--- src/rtl/ifu_fetch_bridge.sv ---
`default_nettype none
// ============================================================================
//  Module      : ifu_fetch_bridge
//  Description : Bridges the IFU fetch port onto the instruction bus. Fetch
//                PCs become word-aligned bus reads; returned words are queued
//                in an in-order response FIFO whose space is reserved per
//                outstanding read. A flush drops buffered and in-flight words.
//  Revision    : 1.0 - initial release
// ============================================================================
module ifu_fetch_bridge #(
  parameter int PC_W  = 32,
  parameter int IR_W  = 32,
  parameter int DEPTH = 2,
  parameter int CNT_W = $clog2(DEPTH + 1)
) (
  input  logic            clk,
  input  logic            rst,
  // IFU fetch request
  input  logic            fch_req_vld,
  output logic            fch_req_rdy,
  input  logic [PC_W-1:0] fch_req_pc,
  // IFU fetch response
  output logic            fch_rsp_vld,
  input  logic            fch_rsp_rdy,
  output logic [IR_W-1:0] fch_rsp_ir,
  // IFU flush
  input  logic            fl_req_vld,
  // Instruction bus request
  output logic            ibus_req_vld,
  input  logic            ibus_req_rdy,
  output logic [PC_W-1:0] ibus_req_addr,
  // Instruction bus response (in order, cannot be stalled)
  input  logic            ibus_rsp_vld,
  input  logic [IR_W-1:0] ibus_rsp_data
);

  localparam int              PTR_W    = (DEPTH > 1) ? $clog2(DEPTH) : 1;
  localparam int              OCC_W    = CNT_W + 1;
  localparam logic [PTR_W-1:0] LAST_PTR = PTR_W'(DEPTH - 1);
  localparam logic [OCC_W-1:0] DEPTH_OCC = OCC_W'(DEPTH);

  // Storage and counters
  logic [IR_W-1:0]  fifo_q [DEPTH];
  logic [IR_W-1:0]  fifo_d [DEPTH];
  logic [PTR_W-1:0] rd_ptr_q, rd_ptr_d;
  logic [PTR_W-1:0] wr_ptr_q, wr_ptr_d;
  logic [CNT_W-1:0] fcnt_q, fcnt_d;
  logic [CNT_W-1:0] live_pend_q, live_pend_d;
  logic [CNT_W-1:0] drop_cnt_q, drop_cnt_d;

  // Combinational control
  logic [OCC_W-1:0] occ;
  logic             space;
  logic             hsk;
  logic             pop;
  logic             rsp_drop;
  logic             rsp_live;
  logic             push;

  // The low PC bits are deliberately discarded by word alignment.
  logic unused_pc_bits;
  assign unused_pc_bits = ^fch_req_pc[1:0];

  function automatic logic [PTR_W-1:0] ptr_inc(input logic [PTR_W-1:0] p);
    return (p == LAST_PTR) ? '0 : p + PTR_W'(1);
  endfunction

  // Request path: zero-latency pass-through gated by reserved FIFO space
  always_comb begin
    occ           = {1'b0, fcnt_q} + {1'b0, live_pend_q};
    space         = (occ < DEPTH_OCC);
    ibus_req_vld  = ~rst & fch_req_vld & space;
    fch_req_rdy   = ~rst & ibus_req_rdy & space;
    ibus_req_addr = {fch_req_pc[PC_W-1:2], 2'b00};
    hsk           = fch_req_vld & fch_req_rdy;
  end

  // Response path: classify bus returns and present the FIFO head
  always_comb begin
    // Stale reads are always the oldest in flight, so they are retired first.
    rsp_drop    = ibus_rsp_vld & (drop_cnt_q != '0);
    // A return with nothing outstanding is a protocol error and is ignored.
    rsp_live    = ibus_rsp_vld & (drop_cnt_q == '0) & (live_pend_q != '0);
    // A live word returning during a flush is itself stale and never stored.
    push        = rsp_live & ~fl_req_vld;
    fch_rsp_vld = ~rst & (fcnt_q != '0) & ~fl_req_vld;
    fch_rsp_ir  = fifo_q[rd_ptr_q];
    pop         = fch_rsp_vld & fch_rsp_rdy;
  end

  // Next-state computation for FIFO and outstanding-read bookkeeping
  always_comb begin
    fifo_d      = fifo_q;
    rd_ptr_d    = rd_ptr_q;
    wr_ptr_d    = wr_ptr_q;
    fcnt_d      = fcnt_q;
    live_pend_d = live_pend_q;
    drop_cnt_d  = drop_cnt_q;
    if (fl_req_vld) begin
      // Everything live so far becomes stale; a fetch accepted now is the
      // first post-flush read.
      rd_ptr_d    = '0;
      wr_ptr_d    = '0;
      fcnt_d      = '0;
      drop_cnt_d  = drop_cnt_q + live_pend_q
                    - CNT_W'(rsp_drop) - CNT_W'(rsp_live);
      live_pend_d = hsk ? CNT_W'(1) : '0;
    end else begin
      if (push) begin
        fifo_d[wr_ptr_q] = ibus_rsp_data;
        wr_ptr_d         = ptr_inc(wr_ptr_q);
      end
      if (pop) begin
        rd_ptr_d = ptr_inc(rd_ptr_q);
      end
      fcnt_d      = fcnt_q + CNT_W'(push) - CNT_W'(pop);
      live_pend_d = live_pend_q + CNT_W'(hsk) - CNT_W'(rsp_live);
      drop_cnt_d  = drop_cnt_q - CNT_W'(rsp_drop);
    end
  end

  // State registers with synchronous reset
  always_ff @(posedge clk) begin
    if (rst) begin
      for (int i = 0; i < DEPTH; i++) begin
        fifo_q[i] <= '0;
      end
      rd_ptr_q    <= '0;
      wr_ptr_q    <= '0;
      fcnt_q      <= '0;
      live_pend_q <= '0;
      drop_cnt_q  <= '0;
    end else begin
      fifo_q      <= fifo_d;
      rd_ptr_q    <= rd_ptr_d;
      wr_ptr_q    <= wr_ptr_d;
      fcnt_q      <= fcnt_d;
      live_pend_q <= live_pend_d;
      drop_cnt_q  <= drop_cnt_d;
    end
  end

endmodule
`default_nettype wire

--- config.mk ---
export PLATFORM = asap7
export DESIGN_NAME = ifu_fetch_bridge
export DESIGN_NICKNAME = d
export VERILOG_FILES = /design/src/rtl/ifu_fetch_bridge.sv
export SDC_FILE = /design/constraint.sdc
export NUM_CORES = 1
export LEC_CHECK = 0
export BUFFER_PORTS_ARGS = -buffer_cell BUFx2_ASAP7_75t_R
export CAP_MARGIN = 10
export CORE_ASPECT_RATIO = 1.25
export CORE_MARGIN = 1
export CORE_UTILIZATION = 40
export CORNER = BC
export DETAILED_ROUTE_END_ITERATION = 10
export GPL_TIMING_DRIVEN = 0
export PLACE_DENSITY = 0.68
export SLEW_MARGIN = 25
export SYNTH_ARGS = -nofsm -noshare
export SYNTH_HDL_FRONTEND = slang
export SYNTH_SLANG_ARGS = --single-unit
--- constraint.sdc ---
# times in ps, capacitances in fF
create_clock -name clk -period 500 [get_ports clk]
set_input_delay 25 -clock clk [delete_from_list [all_inputs] [get_ports clk]]
set_output_delay 25 -clock clk [all_outputs]
set_load 1 [all_outputs]
# Yosys cells after proc, flatten, opt, wreduce, memory -nomap -nowiden
# Cells that the tools add are included.
# Widths: inputs -> output; s select.
# classes
add_sub_neg	11
order_cmp	4
mux	11
n_bitwise	16
n_reduce_logical	7
# op_table
op	n
$mux 32	4
$bwmux 64	1
$demux 32 s1	1
$and 1x1->1	12
$sub 2x1->2	5
$reduce_bool 2->1	3
$add 2x1->2	2
$ge 2x2->1 const B	2
$mux 2	2
$not 1->2	2
$add 2x2->3	1
$lt 3x2->1 const B	1
$mux 1	3
$add 1x1->1 const B	2
$add 2x2->2	1
$logic_not 2->1	1
$lt 2x1->1 const B	1
$not 1->1	2
$reduce_and 2->1	1
$reduce_or 2->1	1
$logic_and 1x1->1	1
# word_totals
regBits	72
out_inout_bits	67
word_cells	56

# Longest topological paths before layout
# Gate-level depths: netlist of the first run.
# logic_depth
depth_word	7
mapped_depth	7
ltp_nobuf	4

# Worst setup path after synthesis of the first run
# OpenSTA, ideal clock, no wires.
# synth_path
kind	register -> register
startpoint	register live_pend_q[0]
endpoint	register fifo_q[32] in the netlist's numbering
setup_ps	15.2
arrival_time_ps	164.5
setup_slack_ps	320.3
stages_incl_launch_ff	8
n_path_buf	3
cell_sequence	DFFHQNx1 BUFx6f AND2x4 OR5x1 BUFx6f BUFx12f NAND2x1 OA211x2
# synth_via
elab_chain_cells	4
# synth_rtl
element	line	source
start, declared	48	logic [CNT_W-1:0] live_pend_q, live_pend_d;
start signal, assigned	138	live_pend_q <= live_pend_d;
$reduce_bool 2->1	83	rsp_live = ibus_rsp_vld & (drop_cnt_q == '0) & (live_pend_q != '0);
$and 1x1->1	83	
$and 1x1->1	85	push = rsp_live & ~fl_req_vld;
$reduce_and 2->1 (no line)	-	
end signal, assigned	134	fifo_q <= fifo_d;
end, declared	43	logic [IR_W-1:0] fifo_q [DEPTH];
# Every way passes these cells.
# A chain may end at the register's enable or synchronous reset.

# Worst setup path after layout of the first run
# layout_path
startpoint	register rd_ptr_q
endpoint	output fch_rsp_ir[16]
# layout_via
elab_chain_cells	4
# layout_rtl
element	line	source
start, declared	45	logic [PTR_W-1:0] rd_ptr_q, rd_ptr_d;
start signal, assigned	135	rd_ptr_q <= rd_ptr_d;
$not 1->2 (not written as such)	87	fch_rsp_ir = fifo_q[rd_ptr_q];
$mux 32 (not written as such) (3 in a row)	87	
end, declared	25	output logic [IR_W-1:0] fch_rsp_ir,
# Every way passes these cells. The select of a mux whose other input is x is not followed.

==> results of run 1 <==
[flip-flops by register name, summed over array words and instances, names as in the netlist]
register     flops
live_pend_q      2
fcnt_q           2
fifo_q          64
wr_ptr_q         1
drop_cnt_q       2
rd_ptr_q         1
[power by group]
part	leakage, nW	switching [mW]	internal, mW
clock network	1.13	0.0768	0.0644
registers	11.9	0.00255	0.221
logic	35.2	0.0228	0.0341
total	48.2	0.102	0.320
[layout make-up]
type                    instances  area (µm²)  area share
flip-flops and latches         72        21.0       0.306
multi-input cells             248        25.2       0.366
plain buffers                  65        6.43      0.0936
repair buffers                135        9.84       0.143
inverters                      41        1.79      0.0261
clock buffers                  14        1.41      0.0206
tie cells                       2      0.0875     0.00127
well taps                      96        2.80      0.0408
clock inverters                 2       0.146     0.00212
[worst max-delay path by stage]
stage,endpoint,slack [ps]
after detailed placement,fifo_q[43]$_SDFFE_PP0P_,310
after floorplan,fifo_q[32]$_SDFFE_PP0P_,320
after global placement,fifo_q[43]$_SDFFE_PP0P_,311
final,fch_rsp_ir[16],273
after CTS,fch_rsp_ir[16],272
after global routing,fch_rsp_ir[18],264
[cells by family (layout without fill, tap and decap cells)]
| group | after synthesis | count (layout) | share of synthesized area |
|---|---|---|---|
| flops | 72 | 72 | 0.386 |
| buf+inv | 106 | 257 | 0.151 |
| xor+xnor | 5 | 5 | 0.0147 |
| simple gates | 129 | 129 | 0.213 |
| other cells | 1 | 2 | 0.000804 |
| compound gates | 114 | 114 | 0.234 |
[tightest hold or removal path, cell delays in order]
cell,delay (ps)
BUFx2_ASAP7_75t_R,15
AOI211x1_ASAP7_75t_R,8
AO21x1_ASAP7_75t_R,13
[stage by stage]
step / total power, mW / setup WS, ps / area (µm²) / utilization
floorplan: 0.262 / 320 / 54.5 / -
global route: 0.431 / 264 / 68.7 / 0.511
global placement: 0.283 / 311 / 64.7 / 0.482
finish: 0.422 / 273 / 68.7 / 0.511
CTS: 0.424 / 272 / 68.7 / 0.511
detailed placement: 0.283 / 310 / 64.7 / 0.482
[metal layers]
metal / track usage / part of all wire / up-vias
M7: 0 / 0 / -
M6: 0 / 0 / 0
M5: 0.0407 / 0.066 / 0
M4: 0.0250 / 0.086 / 104
M3: 0.161 / 0.49 / 260
M2: 0.162 / 0.36 / 2173
M1: - / - / 1687
[cell usage in the layout (no fill, tap or decap)]
master,count
BUFx4f_ASAP7_75t_R,10
OAI22x1_ASAP7_75t_R,2
INVx3_ASAP7_75t_R,2
AND4x1_ASAP7_75t_R,3
OA211x2_ASAP7_75t_R,67
INVx1_ASAP7_75t_R,41
BUFx3_ASAP7_75t_R,2
BUFx12f_ASAP7_75t_R,6
AND2x2_ASAP7_75t_R,5
AOI211x1_ASAP7_75t_R,1
OR5x1_ASAP7_75t_R,2
DFFHQNx1_ASAP7_75t_R,72
NOR2x1_ASAP7_75t_R,1
NAND2x2_ASAP7_75t_R,1
OAI21x1_ASAP7_75t_R,1
AO32x1_ASAP7_75t_R,1
AND2x4_ASAP7_75t_R,1
AND5x1_ASAP7_75t_R,2
NAND2x1_ASAP7_75t_R,99
XNOR2x2_ASAP7_75t_R,3
AOI21x1_ASAP7_75t_R,1
XOR2x2_ASAP7_75t_R,2
AO21x1_ASAP7_75t_R,4
BUFx4_ASAP7_75t_R,9
OA21x2_ASAP7_75t_R,37
OR2x2_ASAP7_75t_R,4
BUFx6f_ASAP7_75t_R,3
AND3x1_ASAP7_75t_R,5
BUFx2_ASAP7_75t_R,184
OR4x1_ASAP7_75t_R,3
TIELOx1_ASAP7_75t_R,2
OR3x1_ASAP7_75t_R,3
[timing repair]
item                                   in CTS  in global routing
resized for setup                           0                  0
setup buffers                               0                  0
hold buffers                               33                  0
endpoints found under the hold margin      65                  0
==> impl.org, run 1 <==
** Worst setup path
- Setup slack on the worst reg-to-reg path comes out at 311 ps.
- The critical path crosses 5 cells after its start point.
- Sum of buffers and inverters on the critical path :: 3
- Cell occurring most often along the worst timing path :: BUFx2_ASAP7_75t_R
- The kind of cell with the highest combined delay along the critical path is buffers and inverters.
- The critical path in this run is classified as flop to output pin.
- Critical path origin :: rd_ptr_q$_SDFFE_PP0P_
- Measured in cells, the most critical reg-to-reg path has a length of 7.
- Critical Path Fanout Max :: 10
- Traced cell by cell, the critical path runs through BUFx2 -> BUFx2 -> NAND2x1 -> OA21x2 -> BUFx2.
- Critical path required time :: 475 ps
- At the worst endpoint, the arrival time is 202 ps.
- R2R Path Start :: live_pend_q[0]$_SDFF_PP0_
- Critical Path Max Stage Delay :: 41 ps
- The worst setup path is captured at an output pin.
- Slowest-stage cell, CP :: DFFHQNx1_ASAP7_75t_R
- The worst setup path is launched from a flop.
- Capture point of the worst reg-to-reg path :: fifo_q[34]$_SDFFE_PP0P_

** Route
- Detailed routing placed a total of 105 µm of wire on M4.
- Wires add up to 1.22 mm.
- After the first detailed-routing iteration, the DRC count stood at 75.
- M2 WL :: 438 µm
- The detail route stage leaves a number of antenna-violating nets equal to 0.
- The first detailed-routing pass ran for 4 iterations.
- Summed over all nets, wire length on M3 after detailed routing comes to 597 µm.
- For this run, design rule violations remaining after detail routing come to 0.
- Vias after detailed routing :: 4224
- Average routed wire per standard cell :: 1.81 µm
- Dividing the detail-routed via count by the number of cells gives 6.26.

** Synthesis
- Summing every instance area after synthesis gives 54.4 µm².
- Counting flops with an async set or reset pin after synthesis yields a share of 0.
- The share of the Yosys chip area taken by registers is 0.386.
- Library cell with the largest summed area after synthesis :: DFFHQNx1_ASAP7_75t_R
- A synthesized cell averages 0.127 µm².
- Area share of the leading cell type in the synthesized netlist :: 0.386
- Top-count cell post-synth :: NAND2x1_ASAP7_75t_R
- For this run, the number of Yosys warnings is 1.
- In the synthesized netlist, the number of instances is 427.
- Most used DFF post-synth :: DFFHQNx1_ASAP7_75t_R
- The netlist uses 30 different library cells.
- In this run, synthesis produced a sequential element count of 72.
- Cells taking the most area after synthesis :: DFFHQNx1_ASAP7_75t_R 39%, NAND2x1_ASAP7_75t_R 16%, OA211x2_ASAP7_75t_R 14%
- Ranked by instance count, the synthesized netlist is headed by 99 x NAND2x1_ASAP7_75t_R, 72 x DFFHQNx1_ASAP7_75t_R, 67 x OA211x2_ASAP7_75t_R.

** GRT
- In the global route stage, overall resource usage came out at 0.0798.
- The via count of the first global-routing pass was 4217.
- Largest net degree at the start of global routing :: 12
- Leftover overflow at the end of global routing :: 0
- The first global-routing pass estimated 1.91 mm of wire.

** Floorplanning
- The floorplan step set the die height to 15.0 µm.
- The core region is 134 µm².
- The initial utilization of the core area, before any placement, comes to 0.405.
- The die covers 187 µm².
- The initialized floorplan defines 48 standard-cell rows.
- Num ports :: 138
- The floorplan step set the die width to 12.4 µm.

** Hold path
- Cell depth of the worst hold path :: 3
- The worst hold path terminates at live_pend_q[0]$_SDFF_PP0_.
- Launch instance of the worst min-delay path :: fl_req_vld
- Type of the tightest min-delay check :: primary input to flop

** Timing
- Clock skew after layout :: 2.54 ps
- Slew margin rel. :: 0.854
- Slew @ Worst Pin :: 46.6 ps
- The hold violation total from the final report is 0.
- Final hold analysis gives a worst-case slack of 2.54 ps.
- For this run, the top clock speed supported by timing is 4410 MHz.
- In the final timing run, aggregate negative setup slack is 0 ps.
- # setup viols final :: 0
- Pins Over Slew Limit :: 0
- For the finished layout, the period the worst path requires is 227 ps.
- Final worst path period share :: 0.453
- RSZ-0062 raised after global routing :: no

** Clock network
- Root Buffer Master :: BUFx4_ASAP7_75t_R
- TritonCTS clock tree :: done
- Number of buffers on the longest clock path :: 2
- Worst-skew pair later-pin latency :: 47 ps
- Clock tree synthesis inserted a total of 9 buffers.
- Sinks on Clock Net :: 72
- Clock-pin transition on the worst setup and hold timing paths :: 16 ps
- H-tree lvl count :: 3

** Place
- The congestion estimate from routability-driven global placement came to 0.541.
- Count of buffers inserted at the top-level ports :: 102
- Total instance count after detailed placement :: 626
- Post-DP HPWL :: 895 µm

** Pwr
- In this run the static leakage power is 48.2 nW.
- Dividing total power by cell area gives a power density of 6140 nW/µm².
- Maximum vdd ir drop :: 2310 µV

** Finish
- Total number of nets in the final design :: 645
- Diodes inserted :: 0
- Synthesis-to-layout area growth :: 26.2%
- Number of fill cells in the layout :: 714
- For this run, the number of standard cells in the final layout without fillers is 675.
- Ratio of cells with drive above 1 in the final layout :: 0.580

** Run status
- The run finished with clean final reports.

** Run
- Number of max-cap violations :: 0
(Power assumes the default switching activity.)
==> run 2, diff against run 1 <==
==> constraint.sdc (replaced) <==
# times in ps, capacitances in fF
create_clock -name clk -period 230 [get_ports clk]
set_input_delay 11.5 -clock clk [delete_from_list [all_inputs] [get_ports clk]]
set_output_delay 11.5 -clock clk [all_outputs]
set_load 1 [all_outputs]
==> run 2 against run 1 <==
  * Global-route usage rose by 0.19 points
  * Die area did not move
  * Via count rose by 2.9%
  * Non-clock buffer count rose by 37
  * Clock skew fell by 0.17 ps
  * Wire length rose by 2.1%
  * Final area rose by 3.9%
  * Combinational power rose by 140%
  * Register-to-register slack got worse by 270 ps
  * Flip-flop and latch count did not move
  * Setup slack got worse by 260 ps
==> impl.org, run 2 (synthesized netlist as in run 1, its figures left out) <==
** Clock network
- H-tree lvl count :: 3 (unchanged)
- Post_cts resized :: 0 (unchanged)
- The clock insertion delay at the later pin of the skew report is 46 ps (about the same).
- Hold Buf Count CTS :: 70 (+110%)
- Number of buffers added for setup after CTS :: 0 (unchanged)
- Clock-pin transition on the worst setup and hold timing paths :: 17 ps (about the same)
- TritonCTS clock tree :: done
- Root Buffer Master :: BUFx4_ASAP7_75t_R
- Total CTS buffers :: 9 (unchanged)
- Sinks on Clock Net :: 72 (unchanged)
- Number of buffers on the longest clock path :: 2 (unchanged)

** Pwr
- Flop pwr share :: 0.523 (-0.007)
- Overall power after layout :: 0.929 mW (+120%)
- Net switching power figure :: 0.225 mW (+120%)
- Cell leakage power :: 49.8 nW (+3.4%)
- The switching portion of total power was 0.242 (-0.000555).
- Power per Cell Area :: 13000 nW/µm² (+110%)
- Internal power consumption :: 0.705 mW (+120%)
- Combinational share of power :: 0.148 (+0.013)
- The worst-case vdd ir drop was 5020 µV (+120%).
- Share of total power in the clock network :: 0.330 (-0.005)

** Finish
- The footprint of the flip-flops and latches is 21.0 µm² (unchanged).
- Ratio of cells with drive above 1 in the final layout :: 0.606 (+0.0252)
- Diodes inserted :: 0 (unchanged)
- Most common cell after layout, fill and taps aside :: BUFx2_ASAP7_75t_R
- Counting flops per register, the top entry is fifo_q.
- Post-route core utilization :: 0.531 (+0.0201)
- The final cell count without fillers was 712 (+5.5%).
- Commonest cells after routing, fill and taps aside :: 221 x BUFx2_ASAP7_75t_R, 99 x NAND2x1_ASAP7_75t_R, 72 x DFFHQNx1_ASAP7_75t_R, 67 x OA211x2_ASAP7_75t_R, 41 x INVx1_ASAP7_75t_R
- Total number of nets in the final design :: 682 (+5.7%)
- The multi-input gate area in the final layout came to 25.2 µm² (unchanged).
- Max FFs per register :: 64 (unchanged)
- The final instance area is 71.4 µm² (+3.9%).
- Number of fill cells in the layout :: 728 (+2.0%)
- The area growth from synthesis to layout is 31.1%.

** Place
- The total of buffers placed on input and output ports came to 102 (unchanged).
- The placed cell count was 626 (unchanged).
- The worst slack after detailed placement is 40.1 ps (-270 ps).
- The half-perimeter wire length after placement is 895 µm (unchanged).
- The global placer's final weighted congestion was 0.541 (unchanged).
- The cell area after placement is 64.7 µm² (unchanged).

** Timing
- Max Fclk :: 4690 MHz
- The remaining max-slew budget at the tightest pin came to 0.856 (+0.00191).
- RSZ-0062 raised after global routing :: no
- Subtracting the final worst setup slack from the clock period gives 213 ps.
- Of the available clock period, the critical path in the final layout requires 0.928.
- The worst hold-check slack was 2.94 ps (+0.398 ps).
- Pins Over Slew Limit :: 0 (unchanged)
- The summed negative setup slack over all endpoints is 0 ps (unchanged).
- The hold violation total from the final report was 0 (unchanged).
- The final critical-path setup slack came to 16.6 ps (-257 ps).
- The largest clock skew in the final design was 2.37 ps (-0.171 ps).
- # setup viols final :: 0 (unchanged)
- Slew @ Worst Pin :: 46.0 ps (-0.611 ps)

** Worst setup path
- The required time at the endpoint of the critical path was 219 ps (-256 ps).
- Depth of the worst register-to-register path :: 7 (unchanged)
- The critical path data arrival time came to 202 ps (about the same).
- The setup slack on the worst flop-to-flop path was 41 ps (-270 ps).
- Kind of launch point of the worst setup path :: flop
- Critical Path Fanout Max :: 10 (unchanged)
- Capture point of the worst reg-to-reg path :: fifo_q[13]$_SDFFE_PP0P_
- Nature of the critical path endpoint :: output pin
- Crit Path Category :: flop to output pin
- R2R Path Start :: live_pend_q[0]$_SDFF_PP0_

** Floorplanning
- Standard-cell rows :: 48 (unchanged)
- Die Y-Extent :: 15.0 µm (unchanged)
- The number of top-level pins is 138 (unchanged).
- Die Footprint :: 187 µm² (unchanged)
- Placeable Area :: 134 µm² (unchanged)
- Initial Utilization :: 0.405 (unchanged)
- The die outline width came to 12.4 µm (unchanged).

** GRT
- The wire length of the first global-routing pass was 1.97 mm (+3.0%).
- The total congestion overflow came to 0 (unchanged).
- Via count of the first global-routing pass :: 4420 (+4.8%)
- The aggregate global-route resource usage was 0.0817 (+0.00188).
- The largest net degree at the start of global routing was 12 (unchanged).

** Route
- The wire length on M4 came to 108 µm (+2.9%).
- M3 WL :: 615 µm (+3.0%)
- The detailed-route wire length per cell is 1.75 µm (-3.2%).
- Number of design rule violations left after detail routing :: 0 (unchanged)
- Vias after detailed routing :: 4345 (+2.9%)
- The number of nets still failing antenna checks after routing is 0 (unchanged).
- The number of detailed-route iterations in the first pass came to 3 (-1).
- Highest metal used :: M5
- First-iteration detailed-routing DRC count :: 49 (-35%)
- The via density per instance came to 6.10 (-2.5%).
- Total routed wirelength :: 1.25 mm (+2.1%)
- M2 WL :: 440 µm (+0.46%)

** Hold path
- Launch instance of the worst min-delay path :: ibus_rsp_vld
- The cell depth of the worst hold path is 4 (+1).
- Type of the tightest min-delay check :: primary input to flop
- Endpoint with the worst hold slack :: drop_cnt_q[1]$_SDFF_PP0_

** Run
- The max capacitance violation total is 0 (unchanged).

** Run status
- Outcome :: finished, final reports clean
[run 2: cell count changes in the layout (fill, tap and decap cells not counted), sizes merged]
cell / before / now
BUF: 214 / 251
[run 2: worst max-delay path by stage]
| stage | startpoint | to | slack [ps] | cells past startpoint |
|---|---|---|---|---|
| 2_1_floorplan | live_pend_q[0]$_SDFF_PP0_ | fifo_q[43]$_SDFFE_PP0P_ | 50 | 7 |
| 3_3_place_gp | live_pend_q[0]$_SDFF_PP0_ | fifo_q[43]$_SDFFE_PP0P_ | 41 | 7 |
| 3_5_place_dp | live_pend_q[0]$_SDFF_PP0_ | fifo_q[43]$_SDFFE_PP0P_ | 40 | 7 |
| 4_1_cts | rd_ptr_q$_SDFFE_PP0P_ | fch_rsp_ir[16] | 16 | 5 |
| 5_1_grt | rd_ptr_q$_SDFFE_PP0P_ | fch_rsp_ir[18] | 7 | 5 |
| 6_report | rd_ptr_q$_SDFFE_PP0P_ | fch_rsp_ir[16] | 17 | 5 |
[run 2: worst max-delay path: stages (launching register included)]
cell and delay (ps):
DFFHQNx1_ASAP7_75t_R 41, BUFx2_ASAP7_75t_R 30, BUFx2_ASAP7_75t_R 34, NAND2x1_ASAP7_75t_R 17, OA21x2_ASAP7_75t_R 18, BUFx2_ASAP7_75t_R 14
[run 2: power by group through the flow]
stage | Combinational, mW | Clock [mW] | Sequential [mW]
detailed placement | 0.112 | 0 | 0.503
floorplan | 0.0670 | 0 | 0.503
global placement | 0.111 | 0 | 0.503
finish | 0.137 | 0.306 | 0.486
CTS | 0.138 | 0.310 | 0.486
global route | 0.143 | 0.323 | 0.486
[run 2: layer usage]
metal	global-route usage	vias up
M1	-	1761
M2	0.162	2204
M3	0.168	272
M4	0.0256	108
M5	0.0416	0
M6	0	0
M7	0	-
[run 2: layout make-up]
cell class                      instances  share of cell area
Multi-Input combinational cell        248               0.353
Sequential cell                        72               0.294
Timing Repair Buffer                  172               0.176
Buffer                                 65              0.0901
Tap cell                               96              0.0392
Inverter                               41              0.0251
Clock buffer                           14              0.0198
Clock inverter                          2             0.00204
Tie cell                                2             0.00123
==> run 3, diff against run 2 <==
--- a/config.mk
+++ b/config.mk
@@ -13,7 +13,7 @@
 export CORNER = BC
 export DETAILED_ROUTE_END_ITERATION = 10
 export GPL_TIMING_DRIVEN = 0
-export PLACE_DENSITY = 0.68
+export PLACE_DENSITY = 0.7
 export SLEW_MARGIN = 25
 export SYNTH_ARGS = -nofsm -noshare
 export SYNTH_HDL_FRONTEND = slang
==> constraint.sdc (replaced) <==
# times in ps, capacitances in fF
create_clock -name clk -period 185 [get_ports clk]
set_input_delay 9.25 -clock clk [delete_from_list [all_inputs] [get_ports clk]]
set_output_delay 9.25 -clock clk [all_outputs]
set_load 1 [all_outputs]
==> run 3 against run 2 <==
  * Sequential power increased by 24%
  * Total power increased by 42%
  * Highest routed layer unchanged
  * Largest power group unchanged
  * Global-route usage increased by 0.077 points
  * Critical endpoint is now fifo_q[26]$_SDFFE_PP0P_
  * Hold slack got worse by 1.2 ps
  * Largest cell class unchanged
  * Critical path type is now flop to flop
==> impl.org, run 3 (synthesized netlist as in run 1, its figures left out) <==
** Worst setup path
- Nature of the critical path endpoint :: flop
- FF-to-FF setup slack :: 1 ps (-40 ps)
- Logic depth of the worst setup path including buffers :: 7 (+2)
- The setup path with the least slack is of type flop to flop.
- The count of buffer and inverter cells on the critical path came to 4 (+1).
- Depth of the worst register-to-register path :: 7 (unchanged)
- Slowest-stage cell, CP :: DFFHQNx1_ASAP7_75t_R
- Critical Path Fanout Max :: 8 (-2)
- Cell occurring most often along the worst timing path :: BUFx6f_ASAP7_75t_R
- The worst setup path is launched from a flop.
- The cell family contributing the most delay on the critical path is buffers and inverters.
- Critical Path Max Stage Delay :: 42 ps (about the same)
- The critical path goes through BUFx6f -> INVx3 -> OR5x1 -> BUFx6f -> BUFx12f -> NAND2x1 -> OA211x2.
- The required time at the endpoint of the critical path is 225 ps (+7 ps).
- The critical path data arrival time came to 224 ps (+22 ps).
- Capture point of the worst reg-to-reg path :: fifo_q[26]$_SDFFE_PP0P_
- The startpoint identified for the worst register-to-register timing path is drop_cnt_q[1]$_SDFF_PP0_.

** Timing
- Max Fclk :: 5440 MHz
- # setup viols final :: 0 (unchanged)
- Clock skew after layout :: 3.30 ps (+0.927 ps)
- Pins Over Slew Limit :: 0 (unchanged)
- Final worst path period share :: 0.994
- The remaining max-slew budget at the tightest pin was 0.871 (+0.0145).
- The summed negative setup slack over all endpoints is 0 ps (unchanged).
- Setup repair after global routing could not meet its margin everywhere.
- The hold violation total from the final report came to 0 (unchanged).
- The slew at the pin closest to its max-slew limit came to 41.4 ps (-4.66 ps).
- Counting I/O delays and the setup requirement, the final critical path takes 184 ps.
- Worst hold slack after final layout :: 1.78 ps (-1.16 ps)

** Hold path
- The path with the worst hold slack has its endpoint at live_pend_q[0]$_SDFF_PP0_.
- Cell depth of the worst hold path :: 4 (unchanged)
- Launch instance of the worst min-delay path :: fch_req_vld
- In this run the worst hold path is classified as primary input to flop.

** Finish
- Synthesis-to-layout area growth :: 37.2%
- Most common cell after layout, fill and taps aside :: BUFx2_ASAP7_75t_R
- The total inserted antenna cells came to 0 (unchanged).
- The library cells used most frequently in the layout, excluding fill and tap cells, are 216 x BUFx2_ASAP7_75t_R, 98 x NAND2x1_ASAP7_75t_R, 71 x DFFHQNx1_ASAP7_75t_R, 67 x OA211x2_ASAP7_75t_R, 40 x INVx1_ASAP7_75t_R.
- Area of all placed cells without fillers :: 74.7 µm² (+4.6%)
- Ratio of cells with drive above 1 in the final layout :: 0.624 (+0.0183)
- The flip-flop count of the largest register, all copies and words added was 64 (unchanged).
- Total number of nets in the final design :: 704 (+3.2%)
- Largest Register :: fifo_q
- Number of standard cells in the layout, taps in and fillers out :: 734 (+3.1%)

** Floorplanning
- Die Footprint :: 187 µm² (unchanged)
- The die outline width was 12.4 µm (unchanged).
- Num ports :: 138 (unchanged)
- The starting utilization of the core area was 0.405 (unchanged).
- The vertical extent of the die came to 15.0 µm (unchanged).
- Standard-cell rows :: 48 (unchanged)
- The core area was 134 µm² (unchanged).

** Clock network
- Root Buffer Master :: BUFx4_ASAP7_75t_R
- The clock insertion delay at the later pin of the skew report came to 48 ps (+2 ps).
- Sinks on Clock Net :: 72 (unchanged)
- H-tree lvl count :: 3 (unchanged)
- TritonCTS built the clock tree.
- Total CTS buffers :: 9 (unchanged)
- Clock-pin transition on the worst setup and hold timing paths :: 19 ps (+2 ps)
- The worst-case clock buffer depth was 2 (unchanged).

** Route
- The number of nets still failing antenna checks after routing came to 0 (unchanged).
- The number of violations reported at the end of detailed-routing iteration 0 came to 89 (+82%).
- 1st-pass router iterations :: 3 (unchanged)
- Total routed wirelength :: 1.30 mm (+4.2%)
- The total number of vias came to 4592 (+5.7%).
- The DRC violation count after routing is 0 (unchanged).
- The detailed-route wire length per cell came to 1.77 µm (+1.0%).
- The via density per instance came to 6.26 (+2.5%).

** Pwr
- Net switching share of the total power :: 0.233 (-0.00851)
- The fraction of power consumed by the clock network is 0.411 (+0.081).
- Overall power after layout :: 1.32 mW (+42%)
- The part of the total power dissipated in sequential elements is 0.457 (-0.066).
- Combinational share of power :: 0.131 (-0.017)
- Maximum vdd ir drop :: 7460 µV (+49%)
- Internal power consumption :: 1.01 mW (+44%)
- Cell leakage power :: 55.4 nW (+11%)
- The reported net switching power is 0.308 mW (+37%).
- Power per Cell Area :: 17700 nW/µm² (+36%)

** GRT
- Via count of the first global-routing pass :: 4548 (+2.9%)
- Overall fraction of global-route tracks in use :: 0.0824 (+0.000774)
- The wire length of the first global-routing pass came to 1.99 mm (+0.91%).
- Top Usage Layer GRT :: M2
- The largest net degree at the start of global routing is 14 (+2).
- The global-route track usage on M4 was 0.0280 (+0.00239).
- The total congestion overflow is 0 (unchanged).
- Global-route track usage on M2 :: 0.169 (+0.00657)
- The M3 routing resource usage after global routing was 0.167 (-0.00161).

** Place
- Post-DP HPWL :: 896 µm (+0.13%)
- The cell area after placement was 64.7 µm² (unchanged).
- The placed cell count was 626 (unchanged).
- Routability-driven placement congestion ratio :: 0.536 (-0.89%)
- Count of buffers inserted at the top-level ports :: 102 (unchanged)

** Run
- Number of max-cap violations :: 0 (unchanged)

** Run status
- The flow ran to the end, and the final reports show no timing, DRC or antenna violations.
## run 3: cell types whose count changed in the layout (fill, tap and decap cells not counted), sizes merged
cell,previous run,this run
INV,43,45
BUF,251,271
## run 3: per-layer routing
layer  wire length, µm  vias to the layer above
M7                   0                        -
M6                   0                        0
M5                  78                        0
M4                 122                      108
M3                 647                      288
M2                 452                     2391
M1                   -                     1805
## run 3: per-stage QoR
step | util | setup WS (ps)
after detailed placement | 0.482 | -4.25
after CTS | 0.547 | 1.07
after global routing | 0.556 | -2.50
final | 0.556 | 1.04
after global placement | 0.482 | -3.21
after floorplan | - | 5.31
## run 3: worst register-to-register path: cells and delay by family, from the launching register on
kind                   cells  stage delay, ps
AOI/OAI and AO/OA          1              20
buffers and inverters      4              66
DFF                        1              42
and+or+nand+nor            2              48
## run 3: worst max-delay path by stage
stage	to	slack [ps]	startpoint
after floorplan	fifo_q[43]$_SDFFE_PP0P_	5	live_pend_q[0]$_SDFF_PP0_
after global placement	fifo_q[13]$_SDFFE_PP0P_	-3	live_pend_q[0]$_SDFF_PP0_
after detailed placement	fifo_q[43]$_SDFFE_PP0P_	-4	live_pend_q[0]$_SDFF_PP0_
after CTS	fifo_q[15]$_SDFFE_PP0P_	1	drop_cnt_q[1]$_SDFF_PP0_
after global routing	fifo_q[26]$_SDFFE_PP0P_	-3	drop_cnt_q[1]$_SDFF_PP0_
final	fifo_q[26]$_SDFFE_PP0P_	1	drop_cnt_q[1]$_SDFF_PP0_
## run 3: power groups by stage
| stage | Sequential [mW] | Combinational, mW | Clock (mW) |
|---|---|---|---|
| floorplan | 0.625 | 0.0833 | 0 |
| global placement | 0.626 | 0.138 | 0 |
| detailed placement | 0.626 | 0.139 | 0 |
| CTS | 0.603 | 0.174 | 0.544 |
| global route | 0.603 | 0.181 | 0.564 |
| finish | 0.604 | 0.173 | 0.543 |
## run 3: final cells by class
| cell class | count | area (µm²) |
|---|---|---|
| clock buffers | 12 | 2.03 |
| fillers | 736 | 59.7 |
| plain buffers | 63 | 6.59 |
| multi-input cells | 248 | 25.2 |
| repair buffers | 196 | 14.8 |
| inverters | 41 | 1.82 |
| flip-flops and latches | 72 | 21.0 |
| well taps | 96 | 2.80 |
| tie cells | 2 | 0.0875 |
| clock inverters | 4 | 0.335 |
## run 3: timing repair
item                                    CTS  global route
resized for setup                         9            17
setup buffers                             9             7
gates cloned                              1             4
endpoints found under the setup margin   84            93
hold endpoints to repair                 71             0
pin swaps                                 1             3
hold buffers                             73             0
